`config.mk`:
```
export PLATFORM = ihp-sg13g2
export DESIGN_NAME = mac_seq
export DESIGN_NICKNAME = d
export VERILOG_FILES = /design/src/rtl/mac_seq.sv
export SDC_FILE = /design/constraint.sdc
export NUM_CORES = 1
export LEC_CHECK = 0
export BUFFER_PORTS_ARGS = -buffer_cell sg13g2_buf_4
export CAP_MARGIN = 0
export CORE_MARGIN = 20
export CORE_UTILIZATION = 50
export CTS_BUF_LIST = sg13g2_buf_16
export CTS_CLUSTER_SIZE = 8
export DETAILED_ROUTE_END_ITERATION = 6
export PLACE_DENSITY = 0.81
export SLEW_MARGIN = 20
export SYNTH_ARGS = -nofsm -noshare
export SYNTH_HDL_FRONTEND = slang
export SYNTH_SLANG_ARGS = --single-unit
```
`constraint.sdc`:
```
create_clock -name clk -period 2.1 [get_ports clk]
set_input_delay 0.21 -clock clk [delete_from_list [all_inputs] [get_ports clk]]
set_output_delay 0.21 -clock clk [all_outputs]
set_load 0.02 [all_outputs]
```
`src/rtl/mac_seq.sv`:
```
// Sequencer that drives one external MAC: clear, stream LEN operand pairs,
// wait for the pipeline to drain, then hand the accumulator downstream.
// Optional shadow-accumulator overflow flag: define MAC_SEQ_OVF_EN.
module mac_seq #(
  parameter int DATA_W = 8,
  parameter int ACC_W  = 8,
  parameter int LEN_W  = 8
) (
  input  logic              clk,
  input  logic              rst_n,
  input  logic              start,
  input  logic [LEN_W-1:0]  len,
  output logic              busy,
  input  logic              in_valid,
  output logic              in_ready,
  input  logic [DATA_W-1:0] in_a,
  input  logic [DATA_W-1:0] in_b,
  output logic [DATA_W-1:0] mac_a,
  output logic [DATA_W-1:0] mac_b,
  output logic              mac_enable,
  output logic              reset_acc,
  input  logic [ACC_W-1:0]  mac_acc,
  output logic              out_valid,
  input  logic              out_ready,
  output logic [ACC_W-1:0]  out_data,
  output logic              out_ovf
);

  typedef enum logic [2:0] {
    S_IDLE   = 3'd0,
    S_CLEAR  = 3'd1,
    S_ACCUM  = 3'd2,
    S_DRAIN1 = 3'd3,
    S_DRAIN2 = 3'd4,
    S_OUTPUT = 3'd5
  } state_t;

  state_t             r_state;
  state_t             w_state_next;
  logic [LEN_W-1:0]   r_remaining;
  logic [DATA_W-1:0]  r_mac_a;
  logic [DATA_W-1:0]  r_mac_b;
  logic               r_mac_enable;
  logic [ACC_W-1:0]   r_out_data;
  logic               w_in_hs;
  logic               w_out_hs;
  logic               w_last_pair;

  assign w_in_hs     = (r_state == S_ACCUM) && in_valid;
  assign w_out_hs    = (r_state == S_OUTPUT) && out_ready;
  assign w_last_pair = (r_remaining == LEN_W'(1));

  always_ff @(posedge clk or negedge rst_n) begin
    if (!rst_n) begin
      r_state <= S_IDLE;
    end else begin
      r_state <= w_state_next;
    end
  end

  always_comb begin
    w_state_next = r_state;
    case (r_state)
      S_IDLE:   if (start) w_state_next = S_CLEAR;
      S_CLEAR:  w_state_next = (r_remaining != '0) ? S_ACCUM : S_DRAIN1;
      S_ACCUM:  if (w_in_hs && w_last_pair) w_state_next = S_DRAIN1;
      S_DRAIN1: w_state_next = S_DRAIN2;
      S_DRAIN2: w_state_next = S_OUTPUT;
      S_OUTPUT: if (out_ready) w_state_next = S_IDLE;
      default:  w_state_next = S_IDLE;
    endcase
  end

  always_comb begin
    busy      = (r_state != S_IDLE);
    in_ready  = (r_state == S_ACCUM);
    reset_acc = (r_state == S_CLEAR);
    out_valid = (r_state == S_OUTPUT);
  end

  always_ff @(posedge clk or negedge rst_n) begin
    if (!rst_n) begin
      r_remaining <= '0;
    end else if ((r_state == S_IDLE) && start) begin
      r_remaining <= len;
    end else if (w_in_hs) begin
      r_remaining <= r_remaining - LEN_W'(1);
    end
  end

  // The enable mirrors the handshake one cycle late, so a stalled cycle never re-adds a pair.
  always_ff @(posedge clk or negedge rst_n) begin
    if (!rst_n) begin
      r_mac_a      <= '0;
      r_mac_b      <= '0;
      r_mac_enable <= 1'b0;
    end else begin
      r_mac_enable <= w_in_hs;
      if (w_in_hs) begin
        r_mac_a <= in_a;
        r_mac_b <= in_b;
      end
    end
  end

  always_ff @(posedge clk or negedge rst_n) begin
    if (!rst_n) begin
      r_out_data <= '0;
    end else if (r_state == S_DRAIN2) begin
      r_out_data <= mac_acc;
    end
  end

  assign mac_a      = r_mac_a;
  assign mac_b      = r_mac_b;
  assign mac_enable = r_mac_enable;
  assign out_data   = r_out_data;

`ifdef MAC_SEQ_OVF_EN
  localparam int SHADOW_W = 2 * DATA_W + LEN_W;

  logic [SHADOW_W-1:0]   r_shadow;
  logic [2*DATA_W-1:0]   w_prod;
  logic                  w_shadow_ovf;
  logic                  r_ovf;

  assign w_prod       = {{DATA_W{1'b0}}, in_a} * {{DATA_W{1'b0}}, in_b};
  // Any bit at or above ACC_W means the exact sum exceeded what the MAC can hold.
  assign w_shadow_ovf = |(r_shadow >> ACC_W);

  always_ff @(posedge clk or negedge rst_n) begin
    if (!rst_n) begin
      r_shadow <= '0;
    end else if (r_state == S_CLEAR) begin
      r_shadow <= '0;
    end else if (w_in_hs) begin
      r_shadow <= r_shadow + {{LEN_W{1'b0}}, w_prod};
    end
  end

  always_ff @(posedge clk or negedge rst_n) begin
    if (!rst_n) begin
      r_ovf <= 1'b0;
    end else if (r_state == S_DRAIN2) begin
      r_ovf <= w_shadow_ovf;
    end else if (w_out_hs) begin
      r_ovf <= 1'b0;
    end
  end

  assign out_ovf = r_ovf;
`else
  logic w_unused_out_hs;

  assign w_unused_out_hs = w_out_hs;
  assign out_ovf         = 1'b0;
`endif

endmodule

```
* After elaboration in Yosys (flattened, before gate mapping)
Index checks and enable logic that the tools add are counted.
** Word-level totals
- Memories kept :: 0
- Latch bits :: 0
- Word-level logic and storage cells :: 31
- RAM bits :: 0
- Input bits :: 37
- ROM bits :: 0
- Output and inout port bits :: 30
- Register bits after elaboration :: 36
** Cells by class
- $mul :: 0
- Bitwise gates (word level) :: 0
- Shift operators :: 0
- Reduce and logical (&&, ||, !) cells :: 8
- Div/mod/pow operators :: 0
- Mux-type cells :: 7
- Add/sub/neg operators :: 1
- Equality and inequality tests :: 9
- Magnitude comparators :: 0
** Operators by type and width (count)
- $pmux W3 S6 :: 1
- $mux W8 :: 2
- $mux W3 :: 3
- $eq A8 B1 Y1 const B :: 1
- $reduce_bool A8 Y1 :: 1
- $sub A8 B1 Y8 const B :: 1
- $eq A3 B2 Y1 const B :: 2
- $eq A3 B3 Y1 const B :: 2
- $ne A2 B1 Y1 const B :: 2
- $eq A3 B1 Y1 const B :: 1
- $logic_and A1 B1 Y1 :: 3
- $logic_not A3 Y1 :: 1
- $reduce_and A3 Y1 :: 1
- $reduce_bool A3 Y1 :: 1
- $ne A2 B2 Y1 const B :: 1
- $reduce_bool A2 Y1 :: 1
- $mux W1 :: 1

* Logic depth before layout (Yosys ltp)
Gate-level depths: netlist of run 1.
- Word-level depth :: 5
- Gate-level depth with buffers :: 7
- Gate-level depth less buffers :: 4

* Least setup slack after synthesis of run 1
No wires, ideal clock.
- Path type :: register to register
- From :: reg r_state[0]
- To :: reg r_remaining[4]
- Arrival time :: 0.801 ns
- Stages on the path, launching flop included :: 7
- Buffers on the path :: 2
- Path slack :: 1.172 ns
- Setup time :: 0.127 ns
- Required time :: 1.973 ns
- Clock period less this slack :: 0.928 ns
- Cell sequence :: dfrbpq_1 -> or2_1 -> buf_4 -> nor2_2 -> buf_8 -> mux2_1 -> o21ai_1
** Between the ends
- Longest elaborated chain between the ends :: 3
- Elaborated cells between the ends (all ways) :: 6
- Those cells by class :: eq/ne: 1; mux: 1; reduce/logical: 4
** Ends and longest elaborated chain
- start: declaration :: RTL line 38 : state_t r_state;
- start signal: assignment :: RTL line 57 : r_state <= w_state_next;
- $eq A3 B2 Y1 or $logic_not A3 Y1 (tied branches) :: RTL line 49, 84
- $logic_and A1 B1 Y1, on equally long branches :: RTL line 49, 84
- $reduce_bool A2 Y1 (no line) or $mux W8 (tied branches)
- end signal: assignment :: RTL line 85 : r_remaining <= len;
- end signal: assignment :: RTL line 87 : r_remaining <= r_remaining - LEN_W'(1);
- end: declaration :: RTL line 40 : logic [LEN_W-1:0] r_remaining;
Several ways; a longest one is shown, not always the timed one.
A chain may end at the register's enable or synchronous reset.

* Worst setup path after layout of run 1
- From :: reg r_state[1]
- To :: reg r_remaining[5]
Same word-level chain as after synthesis.

==> run summary, run 1 <==
The run finished with clean final reports. The area added between synthesis and finish is 42.11%. The detailed-route DRC error count came out at 0.

By count the netlist is led by sg13g2_dfrbpq_1 (36), sg13g2_mux2_1 (27), sg13g2_o21ai_1 (10). The count of non-filler cells in the finished layout came out at between 200 and 250. For this design the ratio of total power to cell area is between 700 and 800 nW/um2. For this run, the number of Yosys warnings is 1. The placed instance count is between 200 and 250. The vertical extent of the die is between 100 and 150 um. The floorplan step defined a die boundary enclosing about 14,000 um2. TritonCTS built the clock tree.

The final RePlAce weighted congestion is roughly 0.53. The quantity of I/O buffers inserted on ports came out at 65. After detailed routing, the average wire length per cell comes to just under 30 um. The post-layout minimum cycle time came out at approximately 1300 ps.

The startpoint identified for the worst hold timing path is len[0]. Setup repair after global routing left no endpoint under its margin. The max-fanout violation count is 0.

Across every metal layer, demand over resource in global routing totals 0.06700. The endpoint required time on the critical path came out at between 2000 and 2500 ps. The global-route track usage on Metal3 is 0.1055.

The layer flagged by global routing as most heavily used is Metal2. The maximum clock path buffer count is 2. The worst reg-to-reg setup slack is between 800 and 900 ps. The initial antenna violation count is 0. The reported leakage power came out at ~120 nW. The final clock period utilization by the worst path came out at 0.5968. In this run the cell area measured after placement is 3886 um2. Of all nets on the critical path, the largest fanout is 8. The floorplan has 19 rows.

The largest clock skew in the final design is between 2 and 3 ps. The internal power of the cells totals approximately 2.6 mW. The via count normalized by instance count came out at approximately 6. The hold-fix buffer count after cts is 0. The relative slew slack came out at 0.9018. In the detailed route, the total length drawn on Metal4 is slightly below 80 um.

Counting every instance in the synthesized netlist gives 140. The largest net degree at the start of global routing came out at 9. The post-synthesis instance area is 3037 um2. In this run the critical register-to-register path is launched from r_state[1].

The number of detailed-routing iterations run before antenna repair came out at 5. The worst register-to-register path ends at r_remaining[5]. The total core area is 5585 um2.

The first global-routing pass estimated approximately 10,000 um of wire. The placed wire-length estimate is 5129 um. The clock slew seen by the registers of the worst setup and hold paths is approximately 20 ps. In the final routing, the length of wire on Metal2 measures 3567 um. The routed design uses around 2900 um of Metal3 wire.

The actual transition at the worst max-transition pin came out at ~250 ps. The share of power burned in combinational logic came out at 0.298. The final core utilization is 0.7729.

STA classifies the critical path startpoint as a register. Averaged over all synthesized cells, the footprint is roughly 22 um2. The total clock buffers created by CTS came out at 9. The Metal2 track demand over resource came out at 0.1706. Derived from the worst setup path, the maximum achievable clock frequency is around 800 MHz.

The later pin in the worst-skew pair is clocked with a latency of roughly 160 ps. The total grt overflow is 0. The post-cts gate resize count came out at 0. The share of final-layout standard cells stronger than drive strength 1 is 0.3591. The cell depth of the worst min-delay path came out at 3. The Metal4 global-route usage is 0. On the final layout, the worst hold slack is between 200 and 250 ps. The floorplan die width came out at 117.9 um. Ranked by total cell area, the synthesized netlist is headed by sg13g2_dfrbpq_1 (58%), sg13g2_mux2_1 (16%), sg13g2_buf_16 (3.0%). Max-cap violations in this run came to 0. The net switching power is roughly 850 uW. When the netlist entered floorplanning its net count stood at between 150 and 200. The cell at the root of the clock tree is sg13g2_buf_16. The final hold violation count came to 0. 0 antenna diodes ended up in the layout.

In this run the worst hold path is classified as in -> reg. The power after layout is 3.412 mW. The critical path is of the reg -> reg type. For this design, the sink count on the clock tree is 36. The worst hold path endpoint is r_remaining[0]. The final worst-path setup slack came out at about 850 ps. Prior to clock tree synthesis, the placed netlist has a worst setup slack of approximately 840 ps. The total count of max-transition violations in the final report came to 0.

The maximum level of the CTS H-tree is 3. The largest voltage drop on the vdd net came out at 3.770 mV. The number of tap instances came out at 0. The post-CTS repair timing setup buffer count came out at 0. Among all flip-flop cells after synthesis, the most frequent one is sg13g2_dfrbpq_1. sg13g2_dfrbpq_1 takes more of the synthesized area than any other cell. The worst endpoint data arrival time is about 1300 ps. Setup violations remaining at the end of the flow were counted as 0. The share of synthesized area in the top cell type comes to 0.5807. The register area share after synthesis came out at 0.5807. The relative contribution of the clock network to total power came out at 0.250. The violation count after the first detailed-route iteration is 113. The path depth of the worst reg2reg path is 5. Once detail routing completed, the nets flagged for antenna violations numbered 0. The category of the worst setup path capture point is a register. The number of I/O pins came out at 67. The final layout contains routed wiring with a total length of about 6500 um.

For this run, the post-layout net count is ~260. The finished cells cover about 4300 um2. The number of vias in the routed layout came out at 1,308. The number of global-route vias before repair is 1,419. Synthesis instantiated 29 different standard cells from the library.

The most used standard cell by instance count after synthesis is sg13g2_dfrbpq_1. The total negative slack for setup checks came out at 0 ps. The part of the total power dissipated in sequential elements came out at 0.453. The starting utilization of the core area is 0.5439. The register bit count reported by yosys is 36. Of the total power, the share spent switching nets is 0.2505.
==> cell families after synthesis <==
kind of cell,after synthesis,share of synthesized area
other cells,1,0.002390
mux,27,0.1613
buf+inv,16,0.06930
flops,36,0.5807
xor+xnor,1,0.004779
compound gates,20,0.06507
simple gates,39,0.1165
==> cells in the final DEF, fill, tap and decap left out, drive strengths merged, types with 2 or more instances in the layout <==
| master | count |
|---|---|
| dfrbpq | 36 |
| nand2b | 2 |
| buf | 84 |
| nand4 | 2 |
| a21oi | 4 |
| nand3 | 2 |
| o21ai | 10 |
| nor3 | 6 |
| or2 | 3 |
| mux2 | 27 |
| or3 | 2 |
| nand2 | 9 |
| nor2 | 11 |
| inv | 12 |
| a22oi | 4 |
==> state kept, by name, indices dropped and copies added (netlist names) <==
name / cells
r_state: 3
mac_a: 8
r_remaining: 8
out_data: 8
mac_enable: 1
mac_b: 8
==> layer usage <==
layer	vias up	share of wire
Metal1	677	-
Metal2	613	0.55
Metal3	18	0.44
Metal4	0	0.012
Metal5	-	0
==> critical path: stages, from the launching register on <==
cell,delay (ps)
sg13g2_dfrbpq_1,220
sg13g2_nand2_1,180
sg13g2_nor2_2,200
sg13g2_buf_1,230
sg13g2_mux2_1,210
sg13g2_o21ai_1,80
==> area by class of cell <==
cell class | instances | area [um2]
Sequential cell | 36 | 1764
Fill cell | 224 | 1268
Inverter | 8 | 43.55
Tie cell | 1 | 7.258
Clock inverter | 4 | 21.77
Clock buffer | 9 | 408.2
Timing Repair Buffer | 75 | 1016
Multi-Input combinational cell | 87 | 1056
==> worst max path at each step <==
| stage | start | endpoint | slack [ps] | cells past startpoint |
|---|---|---|---|---|
| floorplan | r_state[0] | r_remaining[4] | 1170 | 6 |
| global placement | in_valid | r_remaining[5] | 920 | 6 |
| detailed placement | in_valid | r_remaining[5] | 840 | 6 |
| CTS | r_state[1] | r_remaining[5] | 850 | 5 |
| global route | r_state[1] | r_remaining[5] | 710 | 5 |
| finish | r_state[1] | r_remaining[5] | 850 | 5 |
==> power by group through the flow <==
stage	clock (mW)	combinational [mW]	sequential, mW
2_1_floorplan	0	0.493	1.64
3_3_place_gp	0	0.996	1.53
3_5_place_dp	0	1.01	1.55
4_1_cts	0.862	1.03	1.55
5_1_grt	0.885	1.10	1.57
6_report	0.852	1.02	1.54
(Power assumes the default switching activity.)
==> inputs of run 2 (changes only) <==
- CORE_UTILIZATION: 50 -> 45
- PLACE_DENSITY: 0.81 -> 0.77
- clock period: 2.1 -> 1 ns (I/O delays scaled with it)
==> run summary, run 2 (synthesis gave the netlist of run 1 again) <==
The sequential standard cell area came out at between 1500 and 2000 um2. The first detailed-routing pass ran for 4 iterations. The area taken by multi-input logic gates came out at 1074 um2. For the worst setup path, the data required time is about 1000 ps. The overall global routing resource usage came out at 0.06199.

The via count normalized by instance count came out at around 5.6. The final worst-path setup slack came out at approximately 25 ps. The total clock buffers created by CTS is 9.

The worst hold path belongs to the class in -> reg. Setup violations remaining at the end of the flow were counted as 0. The clock slew seen by the registers of the worst setup and hold paths came out at roughly 20 ps. Summed over all layers, the routed wires come to roughly 6500 um.

The area added between synthesis and finish came out at 46.30%. The minimum setup slack after placement is ~31 ps. The initial antenna violation count came out at 0.

After detailed placement, the design holds a cell count of 215. Clock tree synthesis found a total of 36 sinks. Setup repair after global routing could not meet its margin everywhere. In this run the remaining antenna-violating nets after routing total 0.

The worst setup path is captured at a register. The count of non-filler cells in the finished layout is 228. The layout filler cell count came out at 275. The placed wire-length estimate came out at a little over 5000 um. The detailed-route DRC error count came out at 0. The floorplan die width is about 120 um. The die footprint is about 15,000 um2. The clock tree from TritonCTS is built. The largest driver fanout on the critical path came out at 8. The largest individual stage delay along the critical path comes from the cell sg13g2_dfrbpq_1. The quantity of I/O buffers inserted on ports is 65. The power after layout is approximately 7.3 mW. The actual transition at the worst max-transition pin is 229.7 ps.

The power per cell area is between 1500 and 2000 nW/um2. Row generation in the floorplan step produced 21 rows. The critical path in this run is classified as reg -> reg. For this configuration, the core starts out at a cell density of 0.4689.

The number of global-route vias before repair is 1,347. The worst endpoint data arrival time is approximately 1000 ps. The worst-skew pair later-pin latency is between 150 and 200 ps. The most common cell after layout, fill and taps aside is sg13g2_buf_4. The vertical extent of the die came out at ~120 um. In this design, the stage delay of the slowest critical-path cell is approximately 200 ps. The number of vias in the routed layout came out at 1,270. The total core area is approximately 6500 um2. The total grt overflow came out at 0.

The maximum clock path buffer count is 2. The kind of cell with the highest combined delay along the critical path is buffers and inverters. Across the run, the number of max-cap violations was 0. The final hold violation count came out at 0.

STA classifies the critical path startpoint as a register. The violation count after the first detailed-route iteration came out at a little over 100. For this design, the CTS-stage hold fixing added 0 buffers. The flow inserted 0 tap cells. 67 I/O pins were placed. The run finished with clean final reports. The root buffer cell chosen for the clock tree is sg13g2_buf_16. Summed over all cells, the static leakage comes to around 170 nW. Leaving out fill and tap cells, the most frequent cells in the layout are sg13g2_buf_4 (69), sg13g2_dfrbpq_1 (36), sg13g2_mux2_1 (27). The total count of max-transition violations in the final report is 0. The achievable clock frequency came out at ~1000 MHz. The maximum level of the CTS H-tree is 3. The number of nets in the layout is between 200 and 300.

The final RePlAce weighted congestion is approximately 0.48. The post-CTS repair timing setup buffer count is 0. The worst path buffer plus inverter count came out at 2.

The relative slew slack came out at 0.9084. The final clock period utilization by the worst path came out at 0.9749. The max-fanout violation count came out at 0. Traced cell by cell, the critical path runs through or2_1 > nor2_2 > buf_2 > buf_4 > mux2_1. Once layout is complete, the utilization of the core stands at 0.6860. The largest voltage drop on the vdd net is between 9 and 10 mV. The post-layout minimum cycle time is 974.9 ps. The largest net degree at the start of global routing is 9. The repair_antennas step left the layout with diodes totalling 0.

The largest clock skew in the final design is between 2 and 3 ps. The share of final-layout standard cells stronger than drive strength 1 came out at 0.3904. The global-route wire length before repair is just under 10,000 um.

Dividing the detail-routed wire length by the instance count gives around 29 um.
## run 2: path summary, 6_finish.rpt
path	end	depth (start not counted)	from	slack, ps
setup / recovery	mac_b[2]	5	r_state[2]	30
hold / removal	r_remaining[0]	3	len[0]	110
setup reg to reg	mac_b[2]	5	r_state[2]	30
hold reg to reg	r_remaining[2]	2	r_remaining[2]	300
max in group asynchronous	out_data[7]	3	rst_n	510
min in group asynchronous	mac_a[2]	1	rst_n	140
## run 2: worst reg2reg max path, stage by stage, from the launching register on
cell	delay, ps
sg13g2_dfrbpq_1	200
sg13g2_or2_1	140
sg13g2_nor2_2	80
sg13g2_buf_2	130
sg13g2_buf_4	140
sg13g2_mux2_1	170
## run 2: layout make-up
cell class | instances | share of cell area
Sequential cell | 36 | 0.3969
Timing Repair Buffer | 83 | 0.2532
Multi-Input combinational cell | 87 | 0.2417
Clock buffer | 9 | 0.09187
Inverter | 8 | 0.009800
Clock inverter | 4 | 0.004900
Tie cell | 1 | 0.001633
## run 2: per-stage QoR
stage | instance area [um2] | setup TNS, ps | hold WS, ps
finish | 4443 | 0 | 110.2
detailed placement | 3975 | 0 | 271.1
global placement | 3975 | 0 | 264.7
CTS | 4405 | 0 | 104.4
floorplan | 3037 | 0 | 195.6
global route | 4443 | -192.3 | 120.4
## run 2: layer usage
| layer | routed length (um) | GRT usage | up-vias |
|---|---|---|---|
| Metal5 | 0 | 0 | - |
| Metal4 | 30 | 0 | 0 |
| Metal3 | 2760 | 0.08886 | 11 |
| Metal2 | 3756 | 0.1691 | 574 |
| Metal1 | - | - | 685 |
## run 2: power by group
part	internal, mW	switching, mW
combinational	1.22	1.07
clock	1.32	0.500
sequential	2.92	0.295
## run 2: timing repair
action	in CTS	in global routing
resized for setup	0	5
setup endpoints to repair	0	12
hold endpoints to repair	0	0
==> inputs of run 3 (changes only) <==
- CORE_ASPECT_RATIO: not set -> 0.9
- CTS_CLUSTER_SIZE: 8 -> 7
==> run summary, run 3 (synthesis gave the netlist of run 1 again) <==
The number of clock buffers added by TritonCTS is 9. The maximum clock path buffer count came out at 2. Leaving out fill and tap cells, the most frequent cell in the layout is sg13g2_buf_4.

STA classifies the critical path endpoint as a register. The number of vias in the routed layout came out at ~1,300. The largest voltage drop on the vdd net came out at approximately 13 mV. Along the worst path, the maximum fanout reaches 6. The global-route wire length before repair came out at slightly above 10,000 um.

The number of nets in the layout came out at ~270. The final clock period utilization by the worst path is 0.9550. The via count normalized by instance count is a little under 6. The number of global-route vias before repair came to about 1,500. The number of detailed-routing iterations run before antenna repair is 4. The violation count after the first detailed-route iteration came out at between 100 and 150.

The clock slew seen by the registers of the worst setup and hold paths came out at 20 ps. The count of clock tree sinks came out at 36. After layout, the minimum clock period comes to 955.0 ps. Of the total power, the share spent switching nets is 0.2535.

Between clock sinks in the finished design, the worst skew comes to approximately 3.3 ps. 0 antenna diodes ended up in the layout. The run finished with clean final reports. The total wire length after detailed routing is 6777 um. The quantity of I/O buffers inserted on ports is 65. The relative slew slack is 0.9050. The area taken by multi-input logic gates is 1076 um2. The power per cell area is roughly 1600 nW/um2. The max-fanout violation count is 0. For the worst-skew pair, the clock arrives at the later sink with an insertion delay of around 160 ps.

CTS built an H-tree with a depth of 3. The average wire per cell in the routed design is between 20 and 30 um. The final hold violation count is 0. The total grt overflow came out at 0. The area added between synthesis and finish came out at 47.07%. The count of non-filler cells in the finished layout is 232.

The master of the slowest instance on the critical path is sg13g2_dfrbpq_1. The final RePlAce weighted congestion is between 0.5 and 0.6. The vertical extent of the die came out at roughly 120 um.

STA classifies the critical path startpoint as a register. The initial antenna violation count was 0. The overall global routing resource usage is 0.06546. The layout filler cell count came out at ~260. The part of the total power dissipated in sequential elements is 0.440. The largest net degree at the start of global routing is 9. The share of power burned in combinational logic came out at 0.314. The share of final-layout standard cells stronger than drive strength 1 came out at 0.3836.

The placed instance count came out at 217. The endpoint required time on the critical path came out at 1040 ps. The number of violations of the max-capacitance limit is 0.

The actual transition at the worst max-transition pin came out at around 240 ps. The tree is rooted in a sg13g2_buf_16. TritonCTS built the clock tree. The achievable clock frequency is around 1000 MHz. Leaving out fill and tap cells, the most frequent cells in the layout are sg13g2_buf_4 (68), sg13g2_dfrbpq_1 (35), sg13g2_mux2_1 (27). The floorplan die width is 126.6 um.

The total core area came out at ~6200 um2. Setup violations remaining at the end of the flow were counted as 0. The die footprint is between 10,000 and 15,000 um2. The placed wire-length estimate is about 5300 um.

Traced cell by cell, the critical path runs through or2_1 > buf_2 > nor2_2 > buf_1 > nand2b_1 > o21ai_1. The sequential standard cell area came out at about 1800 um2. The starting utilization of the core area is 0.4895.

Summed over all cells, the static leakage comes to about 150 nW. The detailed-route DRC error count is 0. By startpoint and endpoint, the worst setup path is classified as reg -> reg.

The share of total power dissipated in the clock network is 0.247. The worst endpoint data arrival time came out at just under 1000 ps. The internal cell power came out at between 5 and 6 mW. The min-delay analysis places its worst path in the category in -> reg. The power after layout came out at around 7.3 mW.

The largest stage delay on the critical path came out at roughly 180 ps. The total count of max-transition violations in the final report came out at 0. The floorplan has 19 rows. For this design the top-level I/O count stands at 67. The analysis attributes to net switching a power of approximately 1.9 mW.

The final antenna-violating net count is 0. Tap insertion was completed with 0 tapcells.
-- run 3: cell count changes in the layout (fill, tap and decap cells not counted), sizes merged --
cell	before	now
buf	92	96
-- run 3: critical path, delay by kind of cell, from the launching register on --
family,cells,cell delay (ps)
compound gates,1,60
buf+inv,2,250
flops,1,180
simple gates,3,330
-- run 3: final cells by class --
cell class	instances	area share
tie cells	1	0.001625
multi-input cells	87	0.2409
flip-flops and latches	36	0.3952
clock inverters	4	0.004874
clock buffers	9	0.09139
inverters	8	0.009748
repair buffers	87	0.2563
-- run 3: worst paths after layout --
path                            cells after the start             end           start  slack, ps
worst min-delay path                                3  r_remaining[0]          len[0]        100
min in group asynchronous                           1  r_remaining[3]           rst_n        140
worst max-delay path                                6  r_remaining[1]      r_state[2]         50
worst min register to register                      2  r_remaining[2]  r_remaining[2]        310
worst max register to register                      6  r_remaining[1]      r_state[2]         50
max in group asynchronous                           2      r_state[1]           rst_n        560
-- run 3: what timing repair did --
action | 4_1_cts | 5_1_grt
setup buffers | 0 | 2
hold buffers | 0 | 0
resized for setup | 0 | 5
endpoints found under the setup margin | 0 | 12
-- run 3: metal layers --
layer,global-route usage,vias to the layer above,wire (um)
Metal1,-,695,-
Metal5,0,-,0
Metal3,0.1020,37,2969
Metal2,0.1677,606,3637
Metal4,0,0,170
-- run 3: power groups by stage --
| stage | sequential (mW) | combinational (mW) | clock, mW |
|---|---|---|---|
| 2_1_floorplan | 3.44 | 1.04 | 0 |
| 3_3_place_gp | 3.18 | 2.19 | 0 |
| 3_5_place_dp | 3.22 | 2.26 | 0 |
| 4_1_cts | 3.22 | 2.29 | 1.83 |
| 5_1_grt | 3.27 | 2.48 | 1.89 |
| 6_report | 3.22 | 2.30 | 1.81 |
-- run 3: metrics by stage --
step	hold slack (ps)	setup WS (ps)	area (um2)	util	TNS, ps
after floorplan	195.6	72.20	3037	-	0
after global placement	262.1	55.27	3995	0.6439	0
after detailed placement	269.0	37.27	3995	0.6439	0
after CTS	96.03	9.956	4425	0.7132	0
after global routing	115.6	-1.573	4467	0.7199	-1.573
final	104.9	45.05	4467	0.7199	0
